`src/rtl/add_sub_pkg.sv`:
```
// Shared types and helpers for the chunked add/subtract unit.
package add_sub_pkg;

    // Widest operand the saturation helpers can describe.
    localparam int unsigned SAT_W = 128;

    typedef enum logic [1:0] {
        IDLE = 2'd0,
        CALC = 2'd1,
        DONE = 2'd2
    } state_e;

    localparam logic OP_ADD = 1'b0;
    localparam logic OP_SUB = 1'b1;

    // Largest positive two's-complement value of the given width, zero-extended.
    function automatic logic [SAT_W-1:0] sat_max(input int unsigned width);
        return (SAT_W'(1) << (width - 1)) - SAT_W'(1);
    endfunction

    // Most negative two's-complement value of the given width, zero-extended.
    function automatic logic [SAT_W-1:0] sat_min(input int unsigned width);
        return SAT_W'(1) << (width - 1);
    endfunction

endpackage

```
`src/rtl/adder_chunk.sv`:
```
// Combinational CHUNK_WIDTH-bit adder slice with carry in/out.
module adder_chunk #(
    parameter int unsigned CHUNK_WIDTH = 8
) (
    input  logic [CHUNK_WIDTH-1:0] a,
    input  logic [CHUNK_WIDTH-1:0] b,
    input  logic                   cin,
    output logic [CHUNK_WIDTH-1:0] sum,
    output logic                   cout
);

    // Plain ripple add; the extra top bit becomes the carry out.
    always_comb begin
        {cout, sum} = {1'b0, a} + {1'b0, b} + {{CHUNK_WIDTH{1'b0}}, cin};
    end

endmodule

```
`src/rtl/chunked_add_sub_unit.sv`:
```
// Multi-cycle add/subtract: one CHUNK_WIDTH slice per cycle, carry kept in a
// register, flags and optional signed saturation computed on the last slice.
module chunked_add_sub_unit
    import add_sub_pkg::*;
#(
    parameter int unsigned BUS_WIDTH   = 32,
    parameter int unsigned CHUNK_WIDTH = 8,
    parameter bit          SATURATE_EN = 1'b1
) (
    input  logic                 i_clk,
    input  logic                 i_rst,
    input  logic                 i_valid,
    output logic                 o_ready,
    input  logic [BUS_WIDTH-1:0] i_operand1,
    input  logic [BUS_WIDTH-1:0] i_operand2,
    input  logic                 i_sub,
    input  logic                 i_saturate,
    output logic                 o_valid,
    input  logic                 i_ready,
    output logic [BUS_WIDTH-1:0] o_result,
    output logic                 o_carry_flag,
    output logic                 o_overflow_flag,
    output logic                 o_zero_flag,
    output logic                 o_negative_flag
);

    localparam int unsigned NCHUNK = BUS_WIDTH / CHUNK_WIDTH;
    localparam int unsigned IDX_W  = (NCHUNK > 1) ? $clog2(NCHUNK) : 1;
    localparam logic [BUS_WIDTH-1:0] SAT_MAX = BUS_WIDTH'(sat_max(BUS_WIDTH));
    localparam logic [BUS_WIDTH-1:0] SAT_MIN = BUS_WIDTH'(sat_min(BUS_WIDTH));

    if (BUS_WIDTH % CHUNK_WIDTH != 0) begin : g_bad_chunk
        $error("CHUNK_WIDTH (%0d) must divide BUS_WIDTH (%0d)", CHUNK_WIDTH, BUS_WIDTH);
    end

    state_e                               state_q, state_d;
    logic [NCHUNK-1:0][CHUNK_WIDTH-1:0]   a_q, a_d;
    logic [NCHUNK-1:0][CHUNK_WIDTH-1:0]   b_q, b_d;
    logic [NCHUNK-1:0][CHUNK_WIDTH-1:0]   sum_q, sum_d;
    logic                                 carry_q, carry_d;
    logic                                 sat_q, sat_d;
    logic [IDX_W-1:0]                     idx_q, idx_d;
    logic [BUS_WIDTH-1:0]                 result_q, result_d;
    logic                                 c_flag_q, c_flag_d;
    logic                                 v_flag_q, v_flag_d;
    logic                                 z_flag_q, z_flag_d;
    logic                                 n_flag_q, n_flag_d;
    logic                                 ready_q, ready_d;
    logic                                 valid_q, valid_d;

    logic [CHUNK_WIDTH-1:0]               chunk_a, chunk_b, chunk_sum;
    logic                                 chunk_cout;
    logic [BUS_WIDTH-1:0]                 raw_word, final_word;
    logic                                 a_msb, b_msb, overflow, sat_hit;

    adder_chunk #(.CHUNK_WIDTH(CHUNK_WIDTH)) u_adder (
        .a    (chunk_a),
        .b    (chunk_b),
        .cin  (carry_q),
        .sum  (chunk_sum),
        .cout (chunk_cout)
    );

    // Next-state, datapath and flag computation.
    always_comb begin
        state_d  = state_q;
        a_d      = a_q;
        b_d      = b_q;
        sum_d    = sum_q;
        carry_d  = carry_q;
        sat_d    = sat_q;
        idx_d    = idx_q;
        result_d = result_q;
        c_flag_d = c_flag_q;
        v_flag_d = v_flag_q;
        z_flag_d = z_flag_q;
        n_flag_d = n_flag_q;
        ready_d  = ready_q;
        valid_d  = valid_q;

        chunk_a = a_q[idx_q];
        chunk_b = b_q[idx_q];

        // Word as it will look once the current slice is written back.
        sum_d[idx_q] = (state_q == CALC) ? chunk_sum : sum_q[idx_q];
        raw_word     = sum_d;

        a_msb      = a_q[NCHUNK-1][CHUNK_WIDTH-1];
        b_msb      = b_q[NCHUNK-1][CHUNK_WIDTH-1];
        overflow   = (a_msb == b_msb) && (raw_word[BUS_WIDTH-1] != a_msb);
        sat_hit    = SATURATE_EN && sat_q && overflow;
        final_word = sat_hit ? (a_msb ? SAT_MIN : SAT_MAX) : raw_word;

        unique case (state_q)
            IDLE: begin
                if (i_valid) begin
                    a_d     = i_operand1;
                    b_d     = i_operand2 ^ {BUS_WIDTH{i_sub}};
                    carry_d = i_sub;
                    sat_d   = i_saturate && SATURATE_EN;
                    idx_d   = '0;
                    ready_d = 1'b0;
                    state_d = CALC;
                end
            end
            CALC: begin
                carry_d = chunk_cout;
                idx_d   = idx_q + 1'b1;
                if (idx_q == IDX_W'(NCHUNK - 1)) begin
                    result_d = final_word;
                    c_flag_d = chunk_cout;
                    v_flag_d = overflow;
                    z_flag_d = (final_word == '0);
                    n_flag_d = final_word[BUS_WIDTH-1];
                    valid_d  = 1'b1;
                    state_d  = DONE;
                end
            end
            DONE: begin
                if (i_ready) begin
                    valid_d = 1'b0;
                    ready_d = 1'b1;
                    state_d = IDLE;
                end
            end
            default: begin
                valid_d = 1'b0;
                ready_d = 1'b1;
                state_d = IDLE;
            end
        endcase
    end

    // State and output registers; reset discards any in-flight operation.
    always_ff @(posedge i_clk or posedge i_rst) begin
        if (i_rst) begin
            state_q  <= IDLE;
            a_q      <= '0;
            b_q      <= '0;
            sum_q    <= '0;
            carry_q  <= 1'b0;
            sat_q    <= 1'b0;
            idx_q    <= '0;
            result_q <= '0;
            c_flag_q <= 1'b0;
            v_flag_q <= 1'b0;
            z_flag_q <= 1'b0;
            n_flag_q <= 1'b0;
            ready_q  <= 1'b1;
            valid_q  <= 1'b0;
        end else begin
            state_q  <= state_d;
            a_q      <= a_d;
            b_q      <= b_d;
            sum_q    <= sum_d;
            carry_q  <= carry_d;
            sat_q    <= sat_d;
            idx_q    <= idx_d;
            result_q <= result_d;
            c_flag_q <= c_flag_d;
            v_flag_q <= v_flag_d;
            z_flag_q <= z_flag_d;
            n_flag_q <= n_flag_d;
            ready_q  <= ready_d;
            valid_q  <= valid_d;
        end
    end

    assign o_ready         = ready_q;
    assign o_valid         = valid_q;
    assign o_result        = result_q;
    assign o_carry_flag    = c_flag_q;
    assign o_overflow_flag = v_flag_q;
    assign o_zero_flag     = z_flag_q;
    assign o_negative_flag = n_flag_q;

endmodule

```
`config.mk`:
```
export PLATFORM = asap7
export DESIGN_NAME = chunked_add_sub_unit
export DESIGN_NICKNAME = d
export VERILOG_FILES = /design/src/rtl/add_sub_pkg.sv /design/src/rtl/adder_chunk.sv /design/src/rtl/chunked_add_sub_unit.sv
export SDC_FILE = /design/constraint.sdc
export NUM_CORES = 1
export LEC_CHECK = 0
export BUFFER_PORTS_ARGS = -buffer_cell BUFx2_ASAP7_75t_R
export CORE_ASPECT_RATIO = 1.5
export CORE_MARGIN = 1
export CORE_UTILIZATION = 50
export CORNER = TC
export CTS_CLUSTER_DIAMETER = 40
export DETAILED_ROUTE_END_ITERATION = 12
export GPL_ROUTABILITY_DRIVEN = 0
export PLACE_DENSITY = 0.86
export SLEW_MARGIN = 30
export SYNTH_ARGS = -nofsm -noshare
export SYNTH_HDL_FRONTEND = slang
export SYNTH_SLANG_ARGS = --single-unit
export TNS_END_PERCENT = 30
```
`constraint.sdc`:
```
# times in ps, capacitances in fF
create_clock -name i_clk -period 630 [get_ports i_clk]
set_input_delay 0 -clock i_clk [delete_from_list [all_inputs] [get_ports i_clk]]
set_output_delay 0 -clock i_clk [all_outputs]
set_load 5 [all_outputs]
```
After elaboration in Yosys (flattened, before gate mapping)
Cells that the tools add are included.
{"block": "op_classes", "bitwise": 3, "order_cmp": 2, "reduce_logical": 12, "add_sub_neg": 3, "mux": 26, "eq_ne": 8}
{"cell": "32-bit two-way mux", "count": 2}
{"cell": "8-bit binary-select mux with 2-bit select", "count": 3}
{"cell": "8-bit two-way mux", "count": 5}
{"cell": "32-bit bitwise mux", "count": 1}
{"cell": "32-bit logical NOT", "count": 1}
{"cell": "32-bit XOR", "count": 1}
{"cell": "8-bit demux with 2-bit select", "count": 1}
{"cell": "8-bit by 8-bit adder with 9-bit output", "count": 1}
{"cell": "9-bit by 1-bit adder with 9-bit output", "count": 1}
{"cell": "3-bit AND reduction", "count": 3}
{"cell": "2-bit two-way mux", "count": 4}
{"cell": "1-bit case mux with 3 select lines", "count": 2}
{"cell": "2-bit case mux with 3 select lines", "count": 1}
{"cell": "2-bit AND reduction", "count": 3}
{"cell": "1-bit two-way mux", "count": 5}
{"cell": "2-bit == test (second input constant)", "count": 2}
{"cell": "2-bit inequality test (second input constant)", "count": 2}
{"cell": "2-bit case mux with 2 select lines", "count": 1}
{"cell": "1-bit logical AND", "count": 3}
{"cell": "2-bit by 3-bit less-than comparator with 1-bit output (second input constant)", "count": 1}
{"cell": "2-bit by 1-bit adder with 2-bit output (second input constant)", "count": 1}
{"cell": "2-bit by 1-bit == test with 1-bit output (second input constant)", "count": 1}
{"cell": "2-bit by 1-bit >= comparator with 1-bit output (second input constant)", "count": 1}
{"cell": "2-bit logical NOT", "count": 1}
{"cell": "6 further kinds", "count": 7}
{"block": "totals", "register_bits": 140, "wordCells": 77, "input_bits": 70}

Depth between registers and ports, before layout
Gate-level depths: netlist of run 1.
{"block": "logic_depth", "depth_word": 11, "depth_mapped": 23, "ltp_nobuf": 16}

By module
From an unflattened synthesis of run 1, not the netlist that was laid out.
{"block": "hier_totals", "cells_unflattened": 778, "area_unflattened_um2": 113.695}
{"mod": "chunked_add_sub_unit", "instances": 1, "seq_area_each_um2": 52.692, "cells_per_inst": 732, "area_each_um2": 108.067}
{"mod": "adder_chunk", "instances": 1, "seq_area_each_um2": 0.000, "cells_per_inst": 46, "area_each_um2": 5.628}

Worst setup path after synthesis of run 1
OpenSTA, ideal clock, no wires.
{"block": "synth_timing", "path_type": "reg2reg", "start": "register idx_q[0]", "end": "register result_q[19] (netlist: o_result[19])", "arrival_time_ps": 703.1, "stages_incl_launch_ff": 24, "required_ps": 611.0, "setup_ps": 19.0, "setup_slack_ps": -92.1, "n_path_buf": 9, "cell_sequence": "DFFASRHQNx1 -> BUFx6f -> BUFx3 -> BUFx2 -> BUFx2 -> BUFx2 -> BUFx2 -> NAND2x1 -> OA211x2 -> AO21x1 -> FAx1 -> INVx1 -> OR3x1 -> AND4x2 -> OA211x2 -> BUFx6f -> OA211x2 -> OR4x1 -> OR4x2 -> NAND2x2 -> BUFx6f -> BUFx6f -> AO21x1 -> OA21x2"}
{"block": "synth_between", "elab_chain_len": 10, "word_cells_on_any_way": 21, "classes_between": "add/sub (2); order compare (2); eq/ne (2); mux (11); reduce/logical (4)"}
{"item": "start: declaration", "line_no": "chunked_add_sub_unit.sv:42", "text": "logic [IDX_W-1:0] idx_q, idx_d;"}
{"item": "start signal: assignment", "line_no": "chunked_add_sub_unit.sv:158", "text": "idx_q <= idx_d;"}
{"item": "8-bit binary-select mux with 2-bit select (on tied branches)", "line_no": "chunked_add_sub_unit.sv:81, chunked_add_sub_unit.sv:82"}
{"item": "8-bit two-way mux (on tied branches)", "line_no": "chunked_add_sub_unit.sv:81, chunked_add_sub_unit.sv:82"}
{"item": "8-bit by 8-bit adder with 9-bit output", "line_no": "adder_chunk.sv:14", "text": "{cout, sum} = {1'b0, a} + {1'b0, b} + {{CHUNK_WIDTH{1'b0}}, cin};"}
{"item": "9-bit by 1-bit adder with 9-bit output", "line_no": "adder_chunk.sv:14"}
{"item": "8-bit two-way mux", "line_no": "chunked_add_sub_unit.sv:85", "text": "sum_d[idx_q] = (state_q == CALC) ? chunk_sum : sum_q[idx_q];"}
{"item": "32-bit bitwise mux", "line_no": "chunked_add_sub_unit.sv:85"}
{"item": "1-bit inequality test", "line_no": "chunked_add_sub_unit.sv:90", "text": "overflow = (a_msb == b_msb) && (raw_word[BUS_WIDTH-1] != a_msb);"}
{"item": "1-bit logical AND", "line_no": "chunked_add_sub_unit.sv:90"}
{"item": "1-bit logical AND", "line_no": "chunked_add_sub_unit.sv:91", "text": "sat_hit = SATURATE_EN && sat_q && overflow;"}
{"item": "32-bit two-way mux", "line_no": "chunked_add_sub_unit.sv:92", "text": "final_word = sat_hit ? (a_msb ? SAT_MIN : SAT_MAX) : raw_word;"}
{"item": "end signal: assignment", "line_no": "chunked_add_sub_unit.sv:159", "text": "result_q <= result_d;"}
{"item": "end: declaration", "line_no": "chunked_add_sub_unit.sv:43", "text": "logic [BUS_WIDTH-1:0] result_q, result_d;"}
Several ways; a longest one is shown, not always the timed one. The select of a mux whose other input is x is not followed.
A chain may end at the register's enable or synchronous reset.

Worst setup path after layout of run 1
{"block": "layout_timing", "start": "register idx_q[0]", "end": "register z_flag_q (netlist: o_zero_flag)"}
{"block": "layout_between", "elab_chain_len": 11, "word_cells_on_any_way": 22, "classes_between": "add/sub (2); order compare (2); eq/ne (2); mux (11); reduce/logical (5)"}
{"item": "8-bit binary-select mux with 2-bit select (on tied branches)", "line_no": "chunked_add_sub_unit.sv:81, chunked_add_sub_unit.sv:82"}
{"item": "8-bit two-way mux (on tied branches)", "line_no": "chunked_add_sub_unit.sv:81, chunked_add_sub_unit.sv:82"}
{"item": "8-bit by 8-bit adder with 9-bit output", "line_no": "adder_chunk.sv:14"}
{"item": "9-bit by 1-bit adder with 9-bit output", "line_no": "adder_chunk.sv:14"}
{"item": "8-bit two-way mux", "line_no": "chunked_add_sub_unit.sv:85"}
{"item": "32-bit bitwise mux *", "line_no": "chunked_add_sub_unit.sv:85"}
{"item": "net raw_word[31]", "line_no": "chunked_add_sub_unit.sv:53", "text": "logic [BUS_WIDTH-1:0] raw_word, final_word;"}
{"item": "1-bit inequality test", "line_no": "chunked_add_sub_unit.sv:90"}
{"item": "1-bit logical AND", "line_no": "chunked_add_sub_unit.sv:90"}
{"item": "1-bit logical AND", "line_no": "chunked_add_sub_unit.sv:91"}
{"item": "32-bit two-way mux *", "line_no": "chunked_add_sub_unit.sv:92"}
{"item": "32-bit logical NOT *", "line_no": "chunked_add_sub_unit.sv:113", "text": "z_flag_d = (final_word == '0);"}
{"item": "end signal: assignment", "line_no": "chunked_add_sub_unit.sv:162", "text": "z_flag_q <= z_flag_d;"}
{"item": "end: declaration", "line_no": "chunked_add_sub_unit.sv:46", "text": "logic z_flag_q, z_flag_d;"}
Mark *: on every way through the listed nets, which the timed path passes. The rest lies on a longest branch. The select of a mux whose other input is x is not followed.

==> results of run 1 <==
how the worst max path moves through the flow:
stage                               to  depth (start not counted)  slack, ps     start
after floorplan           o_result[19]                         23        -10  idx_q[0]
after global placement     o_zero_flag                         15         34  idx_q[0]
after detailed placement   o_zero_flag                         15         26  idx_q[0]
after CTS                  o_zero_flag                         15         22  idx_q[0]
after global routing       o_zero_flag                         15          3  idx_q[0]
final                      o_zero_flag                         15         20  idx_q[0]
logic make-up after synthesis:
kind of cell               synth area share [%]
AOI/OAI and AO/OA                          22.7
xor gates and xnor gates                   5.47
adders and majority gates                 0.905
buffers and inverters                      7.75
DFF                                        44.8
other                                    0.0372
and+or+nand+nor                            18.4
area by class of cell:
cell class	instances	area, µm²	share of cell area (%)
multi-input cells	538	55.8	36.2
flip-flops and latches	139	52.7	34.1
repair buffers	356	26.3	17.1
tie cells	139	6.08	3.94
inverters	97	4.33	2.80
clock buffers	21	4.10	2.65
well taps	138	4.02	2.61
clock inverters	11	1.04	0.670
metal layers:
metal  up-vias  GRT usage (%)
M1        3512              -
M2        5143           21.9
M4         100           2.43
M5           0           3.60
M3         664           26.7
M7           -              0
M6           0              0
report_power, final:
part | total [mW] | internal [mW] | switching, mW
registers | 0.545 | 0.463 | 0.0812
clock network | 0.255 | 0.143 | 0.113
logic | 1.23 | 0.558 | 0.667
layout by cell type, fill, tap and decap left out, types with 19 or more instances in the layout:
cell type / Yosys / layout
BUFx2: 45 / 343
DFFASRHQNx1: 139 / 139
TIEHIx1: 1 / 139
OA21x2: 110 / 110
NAND2x1: 104 / 103
INVx1: 95 / 94
AO21x1: 63 / 63
OA211x2: 44 / 44
NOR2x1: 37 / 37
OR2x2: 27 / 27
XNOR2x2: 20 / 20
XOR2x2: 19 / 19
OR3x1: 19 / 19
through the flow:
stage                     utilization, %  hold WS (ps)  cell area, µm²  setup WS, ps
after global routing                66.5        0.0988             154          3.15
after global placement              56.8          27.1             132          34.3
after detailed placement            56.8          27.4             132          25.9
final                               66.5          3.02             154          19.9
after CTS                           66.4        0.0434             154          22.2
after floorplan                        -          9.24             125         -10.4
state kept, by name, indices dropped and copies added (netlist names):
name	flops
o_ready	1
state_q	2
sat_q	1
o_valid	1
o_overflow_flag	1
idx_q	2
o_result	32
carry_q	1
b_msb	1
o_carry_flag	1
a_msb	1
sum_q	32
b_q	31
o_zero_flag	1
a_q	31
critical path, stage by stage, from the launching register on:
cell and delay (ps):
DFFASRHQNx1 99, NAND2x2 14, OA211x2 37, AO21x1 29, FAx1 25, INVx1 24, OR3x1 32, AND4x2 22
OA211x2 44, OA211x2 36, OR4x1 40, OR2x2 35, INVx3 14, OA21x2 63, AND4x1 46, AO32x1 26
repair_timing:
item,4_1_cts,5_1_grt
hold buffers,234,3
endpoints found under the hold margin,156,3
setup buffers,0,0
==> metrics.csv, run 1 <==
metric,value,unit
RSZ-0062 raised after global routing,no,
root buffer cell,BUFx4,
layout net count,1360,
final setup violating endpoints,0,
Tightest Hold Check Type,in2reg,
GRT Total Usage,11.3,%
Post-synth top flop,DFFASRHQNx1,
clock latency on the worst-skew pair,87,ps
remaining antenna violation count after routing,0,
Starting Density,50.6,%
worst hold path stage count,7,
async set-reset flop share out of synthesis,100,%
Syn Std Cell Area,118,µm²
die width,14.5,µm
run status,"complete, no violations",
M3 WL,1590,µm
Clock Path Buffers,2,
number of cell rows,69,
"Req. time, crit path",695,ps
DR iter-0 viols,212,
top-area cell type share of the netlist area,44.8,%
Synth area leader,DFFASRHQNx1,
power after layout,2.02,mW
top-count cell post-synth,DFFASRHQNx1,
Seq cells post-synth,139,
final non-filler cell total,1439,
grt ovf,0,
mean post-synth cell area,0.142,µm²
hpwl dp,1740,µm
chip height,20.8,µm
Diodes inserted,0,
cell count after synthesis,831,
Total Wirelength,2760,µm
sequential fraction of the synthesis area,44.8,%
ratio of cells with drive above 1 in the final layout,49.3,%
Pins Over Slew Limit,0,
synth cell count leaders,"139 x DFFASRHQNx1, 110 x OA21x2, 104 x NAND2x1",
Yosys warning total,1,
Setup CP Type,reg2reg,
WL M2,828,µm
core area,232,µm²
startpoint types,register,
# IOs,108,
Die Footprint,302,µm²
vias in the first global route,8821,
Rel. slew slack,28.6,%
Cell Pwr Density,13100,nW/µm²
M4 wire len,238,µm
clock sink count,139,
H-Tree Depth,4,
Setup TNS Final,0,ps
Setup Skew,7.65,ps
Final Hold Vio Count,0,
CTS tree,done,
CP endpoint kind,register,
top sig layer,M5,
Synth cell types,38,
Vias,9419,
drt via density,6.55,
CP Max Fanout,31,
Worst Path Arrival,676,ps
Clock Pin Slew Worst Setup and Hold Paths,16,ps
capturing point of the worst reg2reg path,o_zero_flag,
# port buffers,107,
Max Freq,1.64,GHz
Hold Path Origin,i_operand2[29],
area delta synth->final,31.3,%
Pre-Repair DR Iteration Count,4,
leakage,109,nW
Cells after DPL,1170,
Wirelength per Cell,1.92,µm
worst r2r src,idx_q[0],
CTS Buf Count,17,
DRC Markers,0,
final worst path period share,96.8,%
max-cap viol count,0,
first-pass GRT wire length,4370,µm
Layout fillers,1018,
Max IR drop VDD,0.00346,V
top post-synthesis cells by area,"DFFASRHQNx1 45%, OA21x2 9.5%, NAND2x1 7.7%",
reg2reg setup slack,20,ps
R2R cell count,15,
post-layout min period,610,ps
"Endpoint, Worst Hold",b_q[29],
Worst Max-Slew Pin Slew,228,ps
largest net degree at the start of global routing,87,
(Power assumes the default switching activity.)
==> run 2, diff against run 1 <==
--- a/config.mk
+++ b/config.mk
@@ -13,9 +13,11 @@
 export CTS_CLUSTER_DIAMETER = 40
 export DETAILED_ROUTE_END_ITERATION = 12
 export GPL_ROUTABILITY_DRIVEN = 0
-export PLACE_DENSITY = 0.86
+export PLACE_DENSITY = 0.87
 export SLEW_MARGIN = 30
 export SYNTH_ARGS = -nofsm -noshare
 export SYNTH_HDL_FRONTEND = slang
+export SYNTH_HIERARCHICAL = 1
+export SYNTH_MINIMUM_KEEP_SIZE = 0
 export SYNTH_SLANG_ARGS = --single-unit
 export TNS_END_PERCENT = 30
==> run 2 against run 1 <==
Against the previous run:
- sequential power grew 2%
- power grew 4.0%
- register-to-register slack lost 5 ps
- first-iteration DRC count grew 44%
- critical path depth grew 3
- non-clock buffer count grew 10
- fmax shrank 0.74%
- critical endpoint unchanged
==> metrics.csv, run 2 <==
metric,value,unit
run status,"complete, no violations",
Tightest Hold Check Type,in2reg,
PnR worst setup slack,15.4,ps
P_int,1.23,mW
top post-synthesis cells by area,"DFFASRHQNx1 46%, OA21x2 10%, NAND2x1 6.7%",
chip height,20.5,µm
CP endpoint kind,register,
Max stage delay on crit path,77,ps
CTS Buf Count,17,
ratio of cells with drive above 1 in the final layout,51.4,%
Rel. slew slack,30.5,%
final setup violating endpoints,0,
Setup TNS Final,0,ps
WL M2,790,µm
hold_ws,4.48,ps
"Req. time, crit path",692,ps
clock sink count,139,
Max IR drop VDD,0.00490,V
number of cell rows,68,
Total Wirelength,2880,µm
Synth cell types,46,
sequential fraction of the synthesis area,46.3,%
RSZ-0062 raised after global routing,no,
Starting Density,50.5,%
cell count after synthesis,778,
first-pass GRT wire length,4470,µm
Pre-Repair DR Iteration Count,4,
Vias,9326,
sequential share of power,26.3,%
synth cell count leaders,"139 x DFFASRHQNx1, 112 x OA21x2, 87 x NAND2x1",
M4 wire len,272,µm
CP Max Fanout,6,
Sw Pwr,0.876,mW
final core utilization,67.3,%
Seq cells post-synth,139,
remaining antenna violation count after routing,0,
vias in the first global route,8850,
M3 WL,1690,µm
startpoint types,register,
mean post-synth cell area,0.146,µm²
hpwl dp,1790,µm
Pins Over Slew Limit,0,
DR iter-0 viols,305,
Setup Skew,6.14,ps
Setup CP Type,reg2reg,
max-cap viol count,0,
Syn Std Cell Area,114,µm²
clock latency on the worst-skew pair,86,ps
top-area cell type share of the netlist area,46.3,%
async set-reset flop share out of synthesis,100,%
Diodes inserted,0,
root buffer cell,BUFx4,
leakage,107,nW
Die Footprint,293,µm²
drt via density,6.69,
die width,14.3,µm
top-count cell post-synth,DFFASRHQNx1,
GRT Total Usage,12.1,%
H-Tree Depth,4,
final worst path period share,97.6,%
largest net degree at the start of global routing,107,
"commonest cells after routing, fill and taps aside","346 x BUFx2, 139 x DFFASRHQNx1, 139 x TIEHIx1, 112 x OA21x2, 87 x NAND2x1",
clock share of power,12.2,%
Comb power frac,61.4,%
# IOs,108,
Worst Path Arrival,677,ps
Clock Pin Slew Worst Setup and Hold Paths,15,ps
"commonest non-fill, non-tap cell in the layout",BUFx2,
Yosys warning total,33,
area delta synth->final,33.3,%
Switching Share,41.6,%
Post-synth top flop,DFFASRHQNx1,
# port buffers,107,
Clock Path Buffers,2,
CP Cell Sequence,BUFx2 > OA211x2 > AO21x1 > FAx1 > INVx3 > FAx1 > INVx1 > MAJx2 > MAJx2 > AO21x1 > XOR2x2 > INVx1 > AND3x2 > AOI22x1 > OR4x1 > OR5x1 > OR4x1 > OAI22x1,
DRC Markers,0,
Synth area leader,DFFASRHQNx1,
Final Hold Vio Count,0,
slowest CP cell,DFFASRHQNx1,
Worst Max-Slew Pin Slew,222,ps
core area,225,µm²
layout net count,1317,
Max Freq,1.63,GHz
CTS tree,done,
Cell Pwr Density,13900,nW/µm²
grt ovf,0,
post-layout min period,615,ps
Wirelength per Cell,2.07,µm
Place WS,12.3,ps
==> run 2: power by group through the flow <==
stage	clock, mW	sequential, mW	combinational [mW]
2_1_floorplan	0	0.537	1.07
3_3_place_gp	0	0.555	1.19
3_5_place_dp	0	0.556	1.20
4_1_cts	0.256	0.551	1.26
5_1_grt	0.264	0.559	1.33
6_report	0.258	0.554	1.29
==> run 2: path summary, 6_finish.rpt <==
| check | startpoint | to | slack [ps] | depth (start not counted) |
|---|---|---|---|---|
| max | idx_q[0] | o_zero_flag | 15 | 18 |
| min | i_operand1[29] | a_q[29] | 4 | 6 |
| max reg2reg | idx_q[0] | o_zero_flag | 15 | 18 |
| min reg2reg | sum_q[2] | sum_q[2] | 57 | 1 |
| max in group asynchronous | i_rst | b_q[17] | 516 | 9 |
| min in group asynchronous | i_rst | o_ready | 21 | 8 |
==> run 2: stage by stage <==
stage	total power [mW]	instance area [µm²]	cells
4_1_cts	2.07	151	1386
6_report	2.11	152	1394
3_3_place_gp	1.74	128	1120
2_1_floorplan	1.61	120	916
3_5_place_dp	1.76	129	1122
5_1_grt	2.16	152	1394
==> run 2: cell type report <==
cell class / count / area (µm²)
timing repair buffer: 366 / 27.3
multi-input combinational: 496 / 52.5
tie: 139 / 6.08
clock inverter: 8 / 0.685
clock buffer: 24 / 4.45
sequential: 139 / 52.7
fill: 961 / 73.5
tap: 136 / 3.97
inverter: 86 / 3.89
==> run 2: layer usage <==
metal | vias to the layer above | GRT usage, %
M7 | - | 0
M6 | 0 | 0
M5 | 2 | 4.00
M4 | 122 | 2.51
M3 | 786 | 29.3
M2 | 5035 | 22.2
M1 | 3381 | -
==> run 2: worst max-delay path: cells and delay by family, from the launching register on <==
family	cells	cell delay [ps]
AND/OR/NAND/NOR	4	157
adder cells (fa/ha/maj)	4	126
AO/OA/AOI/OAI	5	121
buffers and inverters	4	82
flip-flops	1	77
XOR/XNOR	1	26
==> run 2: cell families (layout without fill, tap and decap cells) <==
| kind of cell | count (synthesis) | count (layout) | share of synthesized area (%) |
|---|---|---|---|
| flip-flops | 139 | 139 | 46.3 |
| AO/OA/AOI/OAI | 259 | 259 | 24.0 |
| adder cells (fa/ha/maj) | 9 | 9 | 1.18 |
| AND/OR/NAND/NOR | 185 | 185 | 14.9 |
| XOR/XNOR | 43 | 43 | 6.07 |
| other | 1 | 139 | 0.0385 |
| buffers and inverters | 142 | 484 | 7.44 |
==> run 2: what timing repair did <==
item                                    4_1_cts  5_1_grt
setup buffers                                 0        3
endpoints found under the setup margin        0       15
endpoints found under the hold margin       135        5
hold buffers                                232        5
==> run 3, diff against run 2 <==
--- a/config.mk
+++ b/config.mk
@@ -5,6 +5,7 @@
 export SDC_FILE = /design/constraint.sdc
 export NUM_CORES = 1
 export LEC_CHECK = 0
+export ABC_AREA = 1
 export BUFFER_PORTS_ARGS = -buffer_cell BUFx2_ASAP7_75t_R
 export CORE_ASPECT_RATIO = 1.5
 export CORE_MARGIN = 1
@@ -13,7 +14,8 @@
 export CTS_CLUSTER_DIAMETER = 40
 export DETAILED_ROUTE_END_ITERATION = 12
 export GPL_ROUTABILITY_DRIVEN = 0
-export PLACE_DENSITY = 0.87
+export PLACE_DENSITY = 0.86
+export SKIP_LAST_GASP = 1
 export SLEW_MARGIN = 30
 export SYNTH_ARGS = -nofsm -noshare
 export SYNTH_HDL_FRONTEND = slang
==> run 3 against run 2 <==
Against the previous run:
- first-iteration DRC count down 33%
- global-route usage barely moved
- clock skew increased by 2.4 ps
- critical endpoint is now o_result[3]
- largest power group unchanged
==> metrics.csv, run 3 <==
metric,value,unit
CP endpoint kind,register,
clock latency on the worst-skew pair,89,ps
top-count cell post-synth,DFFASRHQNx1,
Vias,9685,
Layout fillers,1002,
chip height,20.8,µm
# IOs,108,
drt via density,6.60,
"commonest cells after routing, fill and taps aside","371 x BUFx2, 139 x DFFASRHQNx1, 139 x TIEHIx1, 112 x NOR2x1, 97 x INVx1",
CTS tree,done,
Setup CP Type,reg2reg,
hpwl dp,1830,µm
Clock Pin Slew Worst Setup and Hold Paths,17,ps
startpoint types,register,
DR iter-0 viols,203,
CTS Buf Count,17,
Pins Over Slew Limit,0,
Die Footprint,303,µm²
Max IR drop VDD,0.00451,V
Pre-Repair DR Iteration Count,4,
Rel. slew slack,38.1,%
Setup Skew,8.57,ps
leakage,108,nW
Multi-input gate area,56.0,µm²
Synth area leader,DFFASRHQNx1,
Wirelength per Cell,2.12,µm
Worst Max-Slew Pin Slew,198,ps
Post-synth top flop,DFFASRHQNx1,
Final Cell Area,160,µm²
"commonest non-fill, non-tap cell in the layout",BUFx2,
top-area cell type share of the netlist area,44.6,%
remaining antenna violation count after routing,0,
Yosys warning total,33,
CP Max Fanout,23,
grt ovf,0,
synth cell count leaders,"139 x DFFASRHQNx1, 112 x NOR2x1, 102 x INVx1",
die width,14.6,µm
power after layout,2.16,mW
cell count after synthesis,820,
run status,"complete, no violations",
final setup violating endpoints,0,
area post-placement,135,µm²
"Req. time, crit path",695,ps
top post-synthesis cells by area,"DFFASRHQNx1 45%, NOR2x1 8.3%, AO21x1 6.8%",
Starting Density,50.8,%
RSZ-0062 raised after global routing,no,
Synth cell types,39,
final core utilization,68.7,%
clock sink count,139,
ratio of cells with drive above 1 in the final layout,40.2,%
Max Freq,1.63,GHz
max-cap viol count,0,
Diodes inserted,0,
Setup TNS Final,0,ps
Syn Std Cell Area,118,µm²
layout net count,1389,
H-Tree Depth,4,
sequential cell area,52.7,µm²
Cell Pwr Density,13600,nW/µm²
sequential fraction of the synthesis area,44.6,%
Clock Path Buffers,2,
final worst path period share,97.2,%
Worst Path Arrival,678,ps
Total Wirelength,3120,µm
Tightest Hold Check Type,in2reg,
Seq cells post-synth,139,
vias in the first global route,8987,
largest net degree at the start of global routing,67,
post-layout min period,612,ps
root buffer cell,BUFx4,
async set-reset flop share out of synthesis,100,%
GRT Total Usage,12.1,%
core area,232,µm²
DRC Markers,0,
area delta synth->final,35.1,%
mean post-synth cell area,0.144,µm²
Final Hold Vio Count,0,
number of cell rows,69,
Setup Buffers After CTS,0,
first-pass GRT wire length,4610,µm
# port buffers,107,
run 3: through the flow:
| step | setup slack, ps | hold WS [ps] | instances |
|---|---|---|---|
| floorplan | 4.74 | 7.90 | 958 |
| global placement | 39.6 | 24.6 | 1168 |
| detailed placement | 28.2 | 16.1 | 1170 |
| CTS | 25.0 | -17.9 | 1443 |
| global route | 0.776 | 0.517 | 1468 |
| finish | 17.8 | 3.11 | 1468 |
run 3: path summary, 6_finish.rpt:
path | startpoint | cells after the start | endpoint | slack (ps)
worst max-delay path | idx_q[0] | 21 | o_result[3] | 18
worst min-delay path | i_operand1[7] | 6 | a_q[7] | 3
worst max register to register | idx_q[0] | 21 | o_result[3] | 18
worst min register to register | o_valid | 1 | o_valid | 57
max in group asynchronous | i_rst | 8 | o_ready | 501
min in group asynchronous | i_rst | 7 | o_result[4] | 6
run 3: repair_timing:
item,CTS,global route
hold endpoints to repair,210,22
hold buffers,241,23
resized for setup,0,0
run 3: per-layer routing:
| layer | wire length [µm] | global-route usage, % | vias up |
|---|---|---|---|
| M1 | - | - | 3495 |
| M2 | 876 | 23.0 | 5281 |
| M3 | 1800 | 28.6 | 791 |
| M4 | 309 | 2.54 | 118 |
| M5 | 132 | 3.99 | 0 |
| M6 | 0 | 0 | 0 |
| M7 | 0 | 0 | - |
run 3: cells by family (layout without fill, tap and decap cells):
logic type                 Yosys count  in the layout  share of synthesized area (%)
DFF                                139            139                           44.6
and+or+nand+nor                    232            232                           18.0
AOI/OAI and AO/OA                  237            237                           22.7
buffers and inverters              163            535                           7.92
adders and majority gates            2              2                          0.346
other                                1            139                         0.0370
xor gates and xnor gates            46             46                           6.29
run 3: worst max-delay path: stages (launching register included):
cell         delay, ps
DFFASRHQNx1         85
INVx4               28
NAND2x2             20
INVx1               41
AO221x1             46
FAx1                31
INVx2               23
OAI21x1             17
INVx1               15
OAI21x1             17
NOR2x1              16
OAI21x1             11
NAND2x1             14
AND3x1              33
INVx2               16
NAND3x1             21
AOI21x1             15
OAI21x1             17
BUFx6f              34
BUFx6f              36
NAND2x1             18
AOI22x1             17
run 3: cell type report:
class | count | share of cell area, %
Clock buffer | 18 | 2.24
Multi-Input combinational cell | 517 | 35.1
Inverter | 111 | 3.24
Timing Repair Buffer | 392 | 18.9
Tap cell | 138 | 2.52
Sequential cell | 139 | 33.0
Tie cell | 139 | 3.81
Clock inverter | 14 | 1.11
run 3: power breakdown:
| part | internal [mW] | switching [mW] |
|---|---|---|
| registers | 0.452 | 0.116 |
| logic | 0.544 | 0.799 |
| clock network | 0.130 | 0.124 |
